File: config.mk
export PLATFORM = asap7
export DESIGN_NAME = datapath_register_bank
export DESIGN_NICKNAME = d
export VERILOG_FILES = /design/src/rtl/datapath_register_bank.sv
export SDC_FILE = /design/constraint.sdc
export NUM_CORES = 1
export LEC_CHECK = 0
export BUFFER_PORTS_ARGS = -buffer_cell BUFx3_ASAP7_75t_R
export CAP_MARGIN = 20
export CORE_MARGIN = 1
export CORE_UTILIZATION = 30
export CORNER = BC
export DETAILED_ROUTE_END_ITERATION = 8
export GPL_TIMING_DRIVEN = 0
export SLEW_MARGIN = 20
export SYNTH_ARGS = -nofsm -noshare
export SYNTH_HDL_FRONTEND = slang
export SYNTH_SLANG_ARGS = --single-unit
File: constraint.sdc
# times in ps, capacitances in fF
create_clock -name clk -period 330 [get_ports clk]
set_clock_uncertainty 20 [all_clocks]
set_input_delay 33 -clock clk [delete_from_list [all_inputs] [get_ports clk]]
set_output_delay 33 -clock clk [all_outputs]
set_load 1 [all_outputs]
File: src/rtl/datapath_register_bank.sv
// Processor datapath register bank: AR, R, PC, IR, RL, RC, RP, RQ, R1, AC, Z flag and the internal bus mux.
// Optional sticky increment-wrap flags on PC/RC/RP/RQ when REG_BANK_INC_OVF_EN is defined.
module datapath_register_bank #(
    parameter int unsigned DATA_WIDTH = 12,
    parameter int unsigned IR_WIDTH   = 8,
    parameter int unsigned ADDR_WIDTH = 8
) (
    input  logic                  clk,
    input  logic                  rst,
    input  logic [9:0]            wrEnReg,
    input  logic [3:0]            incReg,
    input  logic [3:0]            busSel,
    input  logic                  ZWrEn,
    input  logic [DATA_WIDTH-1:0] aluOut,
    input  logic [DATA_WIDTH-1:0] insMemData,
    input  logic [DATA_WIDTH-1:0] dataMemData,
    output logic [DATA_WIDTH-1:0] bus,
    output logic [IR_WIDTH-1:0]   ins,
    output logic                  Zout,
    output logic [ADDR_WIDTH-1:0] insAddr,
    output logic [ADDR_WIDTH-1:0] dataAddr,
    output logic [DATA_WIDTH-1:0] dataMemWrData,
    output logic [DATA_WIDTH-1:0] acOut
`ifdef REG_BANK_INC_OVF_EN
    ,
    output logic [3:0]            incOvf
`endif
);

    localparam logic [DATA_WIDTH-1:0] ONE = DATA_WIDTH'(1);

    logic [DATA_WIDTH-1:0] ar_q, ar_d;
    logic [DATA_WIDTH-1:0] r_q,  r_d;
    logic [DATA_WIDTH-1:0] pc_q, pc_d;
    logic [IR_WIDTH-1:0]   ir_q, ir_d;
    logic [DATA_WIDTH-1:0] rl_q, rl_d;
    logic [DATA_WIDTH-1:0] rc_q, rc_d;
    logic [DATA_WIDTH-1:0] rp_q, rp_d;
    logic [DATA_WIDTH-1:0] rq_q, rq_d;
    logic [DATA_WIDTH-1:0] r1_q, r1_d;
    logic [DATA_WIDTH-1:0] ac_q, ac_d;
    logic                  z_q,  z_d;

    always_comb begin
        bus = '0;
        unique case (busSel)
            4'd1:    bus = insMemData;
            4'd2:    bus = dataMemData;
            4'd3:    bus = pc_q;
            4'd4:    bus = DATA_WIDTH'(ir_q);
            4'd5:    bus = rl_q;
            4'd6:    bus = rc_q;
            4'd7:    bus = rp_q;
            4'd8:    bus = rq_q;
            4'd9:    bus = r1_q;
            4'd10:   bus = ac_q;
            4'd11:   bus = r_q;
            default: bus = '0;
        endcase
    end

    // A write to an incrementable register takes priority over its increment.
    always_comb begin
        ar_d = wrEnReg[9] ? bus : ar_q;
        r_d  = wrEnReg[8] ? bus : r_q;
        ir_d = wrEnReg[6] ? bus[IR_WIDTH-1:0] : ir_q;
        rl_d = wrEnReg[5] ? bus : rl_q;
        r1_d = wrEnReg[1] ? bus : r1_q;
        ac_d = wrEnReg[0] ? aluOut : ac_q;
        z_d  = ZWrEn ? (aluOut == '0) : z_q;

        pc_d = pc_q;
        if (wrEnReg[7])     pc_d = bus;
        else if (incReg[3]) pc_d = pc_q + ONE;

        rc_d = rc_q;
        if (wrEnReg[4])     rc_d = bus;
        else if (incReg[2]) rc_d = rc_q + ONE;

        rp_d = rp_q;
        if (wrEnReg[3])     rp_d = bus;
        else if (incReg[1]) rp_d = rp_q + ONE;

        rq_d = rq_q;
        if (wrEnReg[2])     rq_d = bus;
        else if (incReg[0]) rq_d = rq_q + ONE;
    end

    always_ff @(posedge clk) begin
        if (rst) begin
            ar_q <= '0;
            r_q  <= '0;
            pc_q <= '0;
            ir_q <= '0;
            rl_q <= '0;
            rc_q <= '0;
            rp_q <= '0;
            rq_q <= '0;
            r1_q <= '0;
            ac_q <= '0;
            z_q  <= 1'b0;
        end else begin
            ar_q <= ar_d;
            r_q  <= r_d;
            pc_q <= pc_d;
            ir_q <= ir_d;
            rl_q <= rl_d;
            rc_q <= rc_d;
            rp_q <= rp_d;
            rq_q <= rq_d;
            r1_q <= r1_d;
            ac_q <= ac_d;
            z_q  <= z_d;
        end
    end

`ifdef REG_BANK_INC_OVF_EN
    logic [3:0] ovf_q, ovf_d;
    logic [3:0] inc_eff;
    logic [3:0] at_max;

    always_comb begin
        inc_eff = incReg & ~{wrEnReg[7], wrEnReg[4], wrEnReg[3], wrEnReg[2]};
        at_max  = {pc_q == '1, rc_q == '1, rp_q == '1, rq_q == '1};
        ovf_d   = ovf_q | (inc_eff & at_max);
    end

    always_ff @(posedge clk) begin
        if (rst) ovf_q <= '0;
        else     ovf_q <= ovf_d;
    end

    assign incOvf = ovf_q;
`endif

    assign ins           = ir_q;
    assign Zout          = z_q;
    assign insAddr       = pc_q[ADDR_WIDTH-1:0];
    assign dataAddr      = ar_q[ADDR_WIDTH-1:0];
    assign dataMemWrData = ac_q;
    assign acOut         = ac_q;

endmodule

**Word level (Yosys, flattened, before mapping)**

Cells that the tools add are included.

- Memories kept: 0
- Bits of input ports: 57
- RAM bits: 0
- Output and inout port bits: 61
- Memory bits (read-only): 0
- Bits in latches: 0
- Logic and storage cells: 40
- Flip-flop bits (word level): 113

- Order comparisons: 0
- Reductions and logical operators: 5
- Multipliers: 0
- Divide/modulo/power cells: 0
- Mux-type cells: 9
- Add/sub/neg operators: 4
- Bitwise logic cells: 0
- Shift-type cells: 0
- Equal/unequal tests: 11

Operators with widths:

| operator | number |
|---|---|
| $pmux W12 S11 | 1 |
| $mux W12 | 8 |
| $add A12 B1 Y12 const B | 4 |
| $eq A4 B3 Y1 const B | 4 |
| $eq A4 B4 Y1 const B | 4 |
| $logic_not A12 Y1 | 1 |
| $eq A4 B2 Y1 const B | 2 |
| $reduce_bool A2 Y1 | 4 |
| $eq A4 B1 Y1 const B | 1 |

**Logic depth before layout (Yosys ltp)**

Gate-level depths: netlist (run 1).

- Word-level depth: 3
- Mapped depth: 8
- Depth with buffers taken out: 6

**Worst setup path after synthesis (run 1)**

Ideal clock, no wire load.

- Kind: input -> output
- From: in busSel[3]
- To: out bus[3]
- Arrival: 194.0 ps
- Path slack: 83.0 ps
- Path buffers: 3
- Stages: 8
- Required time: 277.0 ps
- Path through: BUFx3 > INVx1 > BUFx3 > AND3x1 > OA211x2 > OR4x1 > BUFx2 > OR2x2

- Cells in the longest elaborated chain, start to end: 2
- Elaborated cells on any way between the ends: 12
- Classes of those cells: eq/ne (11); mux (1)

Ends and longest elaborated chain:

| item | line | source |
|---|---|---|
| start, declared | 12 | `input logic [3:0] busSel,` |
| $eq A4 B4 Y1 (tied with other cells) | 46 | `unique case (busSel)` |
| $pmux W12 S11 (*) | 46 |  |
| end, declared | 17 | `output logic [DATA_WIDTH-1:0] bus,` |

Mark *: on every way between the ends. The rest lies on a longest branch, timed or not.

**Final worst setup path (run 1)**

- From: reg rq_q[1]
- To: out bus[1]

- Cells in the longest elaborated chain, start to end: 1

Ends and longest elaborated chain:

| item | line | source |
|---|---|---|
| start, declared | 39 | `logic [DATA_WIDTH-1:0] rq_q, rq_d;` |
| start signal, assigned | 110 | `rq_q <= rq_d;` |
| $pmux W12 S11 | 46 |  |

No other way between the ends.

==> results of run 1 <==
==> flip-flops by register name, summed over array words and instances (netlist names) <==
name,cells
pc_q,12
acOut,12
Zout,1
rp_q,12
rl_q,12
rc_q,12
r_q,12
ins,8
ar_q,8
rq_q,12
r1_q,12
==> cells by family after synthesis <==
kind of cell / count (synthesis) / synth area share
compound gates: 268 / 0.302
xor+xnor: 24 / 0.0349
buf+inv: 198 / 0.106
flops: 113 / 0.299
simple gates: 299 / 0.258
==> stage by stage <==
step / hold WS, ps / cells / utilization / cell area, um^2 / setup WS, ps
6_report: 3.08 / 1256 / 0.372 / 134 / 21.6
5_1_grt: 1.40 / 1256 / 0.372 / 134 / 11.6
4_1_cts: 0.165 / 1256 / 0.372 / 134 / 22.2
3_5_place_dp: 22.4 / 1148 / 0.342 / 124 / 38.4
3_3_place_gp: 23.0 / 1148 / 0.342 / 124 / 37.6
2_1_floorplan: 18.8 / 902 / - / 110 / 83.0
==> worst min-delay path, stage by stage <==
cell	delay, ps
BUFx2	16
BUFx2	22
OA211x2	24
==> per-layer routing <==
metal  vias up  GRT usage  routed length (um)
M2        5546      0.243                1460
M3         870      0.207                1890
M4         143     0.0299                 456
M5           0     0.0285                 147
M7           -          0                   0
M1        3629          -                   -
M6           0          0                   0
==> report_power, final <==
group          switching (mW)  leakage, nW  internal (mW)
Clock                   0.271         4.25          0.320
Sequential             0.0343         18.3          0.558
Combinational           0.176         62.5          0.179
Total                   0.482         85.0           1.06
==> what timing repair did <==
| action | in CTS | in global routing |
|---|---|---|
| setup buffers | 0 | 0 |
| hold endpoints to repair | 83 | 0 |
| hold buffers | 76 | 0 |
==> area by class of cell <==
| cell class | instances | share of cell area |
|---|---|---|
| flip-flops and latches | 113 | 0.245 |
| well taps | 140 | 0.0304 |
| inverters | 99 | 0.0323 |
| clock buffers | 18 | 0.0256 |
| multi-input cells | 591 | 0.489 |
| repair buffers | 182 | 0.110 |
| clock inverters | 14 | 0.0128 |
| plain buffers | 99 | 0.0548 |
==> synth_stat cells (4+ instances only) <==
cell type / number
DFFHQNx1: 113
INVx1: 98
BUFx2: 93
OA21x2: 66
NAND2x1: 58
OR4x1: 57
OR3x1: 47
AO21x1: 45
AOI21x1: 30
OA211x2: 30
AND2x2: 28
OA31x2: 25
AND3x1: 23
OAI21x1: 22
OR2x2: 20
OR5x1: 20
XNOR2x2: 20
AND4x1: 17
NOR2x1: 16
AOI221x1: 11
AO22x1: 10
AO32x1: 10
OAI22x1: 7
AND5x1: 5
BUFx3: 5
NOR3x1: 5
AO221x1: 4
XOR2x2: 4
==> worst max-delay path by stage <==
stage | startpoint | endpoint | slack (ps) | cells past startpoint
global placement | busSel[1] | bus[1] | 38 | 9
floorplan | busSel[3] | bus[3] | 83 | 8
detailed placement | busSel[1] | bus[1] | 38 | 9
CTS | rq_q[1] | bus[1] | 22 | 7
finish | rq_q[1] | bus[1] | 22 | 7
global route | rq_q[1] | bus[1] | 12 | 7
==> run summary, run 1 <==
post-synth cell types - 37
Final Hold Viols - 0
Async S/R FF share, synth - 0
# resized after CTS - 0
input/output buffers - 106
CP max stage delay - 55 ps
Crit Path Max Fanout - 10
chip width - 21.2 um
Top-Level Pins - 118
Startpoint Class - flop
FF/Latch Area - 33.0 um^2
multi-input logic area - 65.6 um^2
CP delay by family, top - buffers and inverters
syn_nets - 959
kind of critical path - flop to output pin
FP Rows - 70
pwr/cell area - 11400 nW/um^2
status - finished clean
TritonCTS Buffers - 17
Core Box Area - 361 um^2
slowest CP cell - DFFHQNx1
GRT Util Overall - 0.105
Final nets - 1160
Synth Area per Inst - 0.122 um^2
worst hold stages - 3
largest cells by area after synthesis - DFFHQNx1 30%, BUFx2 6.1%, OA21x2 6.1%
power consumption - 1.54 mW
clock latency on the worst-skew pair - 66 ps
FF+latch count, synth - 113
Max clock buf depth - 2
Initial Util - 0.305
Final period util - 0.934
share of cells above drive strength 1 - 0.460
Slew @ Worst Pin - 75.9 ps
r2r setup slk - 76 ps
fill count - 1846
r2r startpoint - pc_q[3]
register area share after synthesis - 0.299
relative slew slack - 0.763
top_reg_cell synth - DFFHQNx1
die area - 448 um^2
Clk pin slew, worst setup/hold paths - 12 ps
minimum clock period - 308 ps
hold endpoint - acOut[6]
Die H - 21.2 um
largest net degree at the start of global routing - 17
first-pass GRT wire length - 5590 um
Fin Setup TNS - 0 ps
Reg-to-Reg End - pc_q[11]
Layout area overhead - 21.8%
global route overflow - 0
YS warnings - 1
root buf cell - BUFx4
gpl congestion - 0.611
CTS HTree Levels - 4
via count - 10200
Wirelength per Cell - 3.14 um
hold_sp - wrEnReg[0]
Final HPWL DP - 2900 um
First-pass DRT Iterations - 4
most common cell after layout, fill and taps aside - BUFx2
WP data arrival - 255 ps
CTS tree - built
top-area cell type share of the netlist area - 0.299
leakage - 85.0 nW
antenna-violating nets left - 0
crit end category - output pin
Synth Cell Area - 110 um^2
initial drt markers - 242
r2r worst-path depth - 6
Final Slew Violations - 0
max-cap viol count - 0
Mapped Cells - 902
Setup Viol. Count Final - 0
Hold Crit Class - primary input to flop
CP bufs+invs - 3
Clock Sinks - 113
unrepaired setup endpoints after global routing - false
Max IR drop VDD - 3.94 mV
Worst EP required - 277 ps
worst-path cell chain - INVx1 > AND3x1 > AO21x1 > AO22x1 > BUFx2 > OR3x1 > BUFx3
fmax - 3.24 GHz
Synth area leader - DFFHQNx1
most frequent cells in the layout - 170 x BUFx2, 113 x DFFHQNx1, 111 x BUFx3, 98 x INVx1, 66 x OA21x2
vias in the first global route - 8897
# diodes - 0
drt drc - 0
WL final - 3950 um
Vias/cell - 8.11
Power figures use the tool's default switching activity.
==> run 2, diff against run 1 <==
--- a/config.mk
+++ b/config.mk
@@ -8,10 +8,11 @@
 export BUFFER_PORTS_ARGS = -buffer_cell BUFx3_ASAP7_75t_R
 export CAP_MARGIN = 20
 export CORE_MARGIN = 1
-export CORE_UTILIZATION = 30
+export CORE_UTILIZATION = 50
 export CORNER = BC
 export DETAILED_ROUTE_END_ITERATION = 8
 export GPL_TIMING_DRIVEN = 0
+export PLACE_DENSITY = 0.72
 export SLEW_MARGIN = 20
 export SYNTH_ARGS = -nofsm -noshare
 export SYNTH_HDL_FRONTEND = slang
==> run summary, run 2 (synthesis gave the netlist of run 1 again) <==
status - finished clean
chip width - 16.9 um
first-pass GRT wire length - 5120 um
clock latency on the worst-skew pair - 65 ps
# diodes - 0
via count - 10100
Setup Viol. Count Final - 0
die area - 284 um^2
Final Slew Violations - 0
Final HPWL DP - 2580 um
gpl congestion - 0.626
r2r worst-path depth - 6
Vias/cell - 8.27
Wirelength per Cell - 2.92 um
Slew @ Worst Pin - 73.1 ps
sw power - 0.467 mW
input/output buffers - 106
Max clock buf depth - 2
most frequent cells in the layout - 168 x BUFx2, 113 x DFFHQNx1, 111 x BUFx3, 98 x INVx1, 66 x OA21x2
placed cell areas - 123 um^2
share of cells above drive strength 1 - 0.458
Final nets - 1157
relative slew slack - 0.772
leakage - 87.2 nW
global route overflow - 0
First-pass DRT Iterations - 4
drt drc - 0
CTS HTree Levels - 4
crit end category - output pin
internal power - 1.30 mW
r2r setup slk - 78 ps
Layout area overhead - 22.3%
hold endpoint - pc_q[3]
max-cap viol count - 0
Startpoint Class - flop
Die H - 16.9 um
combinational share of power - 0.199
fmax - 3.30 GHz
post-route cell area - 135 um^2
root buf cell - BUFx4
power consumption - 1.76 mW
vias in the first global route - 8898
initial drt markers - 238
Reg-to-Reg End - pc_q[11]
Sw Share - 0.265
Final period util - 0.918
hold_ws - 2.38 ps
Core Box Area - 216 um^2
WL final - 3560 um
clock share of power - 0.465
Top-Level Pins - 118
Post-CTS Setup Inserts - 0
Layout Utilization - 0.625
r2r startpoint - pc_q[3]
Max IR drop VDD - 7.68 mV
hold_sp - wrEnReg[7]
unrepaired setup endpoints after global routing - false
antenna-violating nets left - 0
TritonCTS Buffers - 17
most common cell after layout, fill and taps aside - BUFx2
Hold Crit Class - primary input to flop
Final Hold Viols - 0
FP Rows - 54
largest net degree at the start of global routing - 17
worst hold stages - 4
Initial Util - 0.511
Clk pin slew, worst setup/hold paths - 11 ps
CTS tree - built
Fin Setup TNS - 0 ps
pwr/cell area - 13100 nW/um^2
GRT Util Overall - 0.149
Clock Sinks - 113
# resized after CTS - 0
kind of critical path - flop to output pin
WP data arrival - 250 ps
Worst EP required - 277 ps
Crit Path Max Fanout - 10
Seq pwr share - 0.336
minimum clock period - 303 ps
## run 2: how the worst max path moves through the flow
| stage | start | endpoint | slack, ps | cells past startpoint |
|---|---|---|---|---|
| finish | rq_q[3] | bus[3] | 27 | 7 |
| global route | rq_q[1] | bus[1] | 20 | 7 |
| CTS | rq_q[3] | bus[3] | 30 | 7 |
| detailed placement | busSel[1] | bus[1] | 43 | 9 |
| global placement | busSel[1] | bus[1] | 44 | 9 |
| floorplan | busSel[3] | bus[3] | 83 | 8 |
## run 2: power groups by stage
stage	registers (mW)	logic [mW]	clock network, mW
floorplan	0.598	0.241	0
global route	0.593	0.361	0.836
finish	0.593	0.351	0.820
global placement	0.605	0.325	0
detailed placement	0.605	0.326	0
CTS	0.591	0.347	0.817
## run 2: what timing repair did
item                                   CTS  global route
endpoints found under the hold margin   82             1
setup endpoints to repair                0             0
hold buffers                            72             1
## run 2: layout make-up
cell class	instances	area, um^2
Clock inverter	5	0.467
Tap cell	108	3.15
Clock buffer	27	6.37
Multi-Input combinational cell	591	65.6
Timing Repair Buffer	179	14.6
Inverter	99	4.34
Fill cell	1178	80.8
Sequential cell	113	33.0
Buffer	99	7.36
## run 2: metrics by stage
step	cells	setup slack, ps
6_report	1221	27.0
3_5_place_dp	1116	43.1
3_3_place_gp	1116	43.7
5_1_grt	1221	20.4
4_1_cts	1220	30.0
2_1_floorplan	902	83.0
## run 2: critical path, cell delays in order, from the launching register on
cell and delay, ps:
DFFHQNx1 43, INVx1 14, AND3x1 14, OA211x2 21
OR4x1 24, BUFx2 30, OR2x2 23, BUFx3 13
## run 2: metal layers
metal,global-route usage,routed length [um],vias up
M5,0.0344,120,6
M3,0.305,1740,884
M7,0,0,-
M4,0.0587,504,155
M1,-,-,3623
M6,0,4,0
M2,0.328,1190,5429
==> run 3, diff against run 2 <==
==> constraint.sdc (replaced) <==
# times in ps, capacitances in fF
create_clock -name clk -period 330 [get_ports clk]
set_clock_uncertainty 20 [all_clocks]
set_input_delay 16.5 -clock clk [delete_from_list [all_inputs] [get_ports clk]]
set_output_delay 16.5 -clock clk [all_outputs]
set_load 1 [all_outputs]
==> run summary, run 3 (synthesis gave the netlist of run 1 again) <==
Hold Buf Count CTS - 141
minimum clock period - 288 ps
worst-path cell chain - INVx1 > AND3x1 > OA211x2 > OR4x1 > BUFx2 > OR2x2 > BUFx3
most common cell after layout, fill and taps aside - BUFx2
unrepaired setup endpoints after global routing - false
CP delay by family, top - simple AND/OR/NAND/NOR gates
largest net degree at the start of global routing - 17
Die H - 16.9 um
die area - 284 um^2
root buf cell - BUFx4
max-cap viol count - 0
hold_ws - 0.444 ps
internal power - 1.31 mW
most frequent cells in the layout - 239 x BUFx2, 113 x DFFHQNx1, 111 x BUFx3, 98 x INVx1, 66 x OA21x2
TritonCTS Buffers - 17
r2r startpoint - pc_q[3]
Slew @ Worst Pin - 71.3 ps
share of cells above drive strength 1 - 0.491
vias in the first global route - 9241
hold_sp - incReg[3]
Top-Level Pins - 118
Post-CTS Setup Inserts - 0
post-route worst setup slack - 42.3 ps
drt drc - 0
pwr/cell area - 12700 nW/um^2
Worst EP required - 294 ps
WL final - 3670 um
Final Hold Viols - 0
r2r setup slk - 78 ps
Layout area overhead - 27.0%
antenna-violating nets left - 0
CP bufs+invs - 3
sw power - 0.474 mW
Vias/cell - 8.11
clock share of power - 0.460
Clock Sinks - 113
FP Rows - 54
Fin Setup TNS - 0 ps
CP max stage delay - 43 ps
leakage - 90.9 nW
WP data arrival - 251 ps
First-pass DRT Iterations - 4
Seq pwr share - 0.332
Setup Viol. Count Final - 0
fmax - 3.48 GHz
M4 WL - 519 um
dpl ws - 76.1 ps
Sw Share - 0.265
Max IR drop VDD - 7.70 mV
kind of critical path - flop to output pin
CTS tree - built
chip width - 16.9 um
M3 WL - 1810 um
clock latency on the worst-skew pair - 65 ps
combinational share of power - 0.208
via count - 10500
slowest CP cell - DFFHQNx1
Hold Crit Class - primary input to flop
Startpoint Class - flop
GRT Util Overall - 0.154
Final Slew Violations - 0
Final period util - 0.872
Core Box Area - 216 um^2
crit end category - output pin
# resized after CTS - 0
CTS HTree Levels - 4
Max clock buf depth - 2
relative slew slack - 0.777
Clk pin slew, worst setup/hold paths - 11 ps
first element of the critical path - rq_q[3]
input/output buffers - 106
first-pass GRT wire length - 5280 um
Final nets - 1228
Initial Util - 0.511
initial drt markers - 258
Wirelength per Cell - 2.84 um
Crit Path Max Fanout - 10
# diodes - 0
gpl congestion - 0.626
M2 Wirelength - 1220 um
status - finished clean
Final HPWL DP - 2580 um
global route overflow - 0
run 3: changes by cell type in the layout (fill, tap and decap cells not counted), sizes merged:
cell	previous run	this run
BUF	305	376
run 3: metrics by stage:
step	utilization	instances	power [mW]	instance area [um^2]
after detailed placement	0.569	1116	0.931	123
after global routing	0.649	1292	1.81	140
after global placement	0.569	1116	0.930	123
after floorplan	-	902	0.839	110
after CTS	0.648	1289	1.77	140
final	0.649	1292	1.79	140
run 3: per-layer routing:
metal / GRT usage / part of all wire / vias up
M1: - / - / 3765
M2: 0.338 / 0.33 / 5569
M3: 0.319 / 0.49 / 974
M4: 0.0553 / 0.14 / 163
M5: 0.0341 / 0.031 / 2
M6: 0 / 0.00082 / 0
M7: 0 / 0 / -
run 3: final cells by class:
cell class	count	area, um^2
well taps	108	3.15
clock inverters	5	0.467
plain buffers	99	7.36
fillers	1160	75.7
repair buffers	250	19.8
clock buffers	27	6.37
multi-input cells	591	65.6
flip-flops and latches	113	33.0
inverters	99	4.34
run 3: power groups by stage:
stage / clock network, mW / registers (mW) / logic [mW]
floorplan: 0 / 0.598 / 0.241
detailed placement: 0 / 0.605 / 0.326
finish: 0.821 / 0.593 / 0.371
global route: 0.836 / 0.593 / 0.382
CTS: 0.817 / 0.591 / 0.365
global placement: 0 / 0.605 / 0.325
run 3: worst register-to-register path: cells and delay by family (launching register included):
kind | cells | stage delay (ps)
AOI/OAI and AO/OA | 2 | 45
DFF | 1 | 54
and+or+nand+nor | 3 | 107
buffers and inverters | 1 | 20
run 3: final timing paths:
kind / endpoint / depth (start not counted)
max: bus[3] / 7
min reg2reg: r_q[6] / 1
max reg2reg: pc_q[11] / 6
min: pc_q[1] / 6
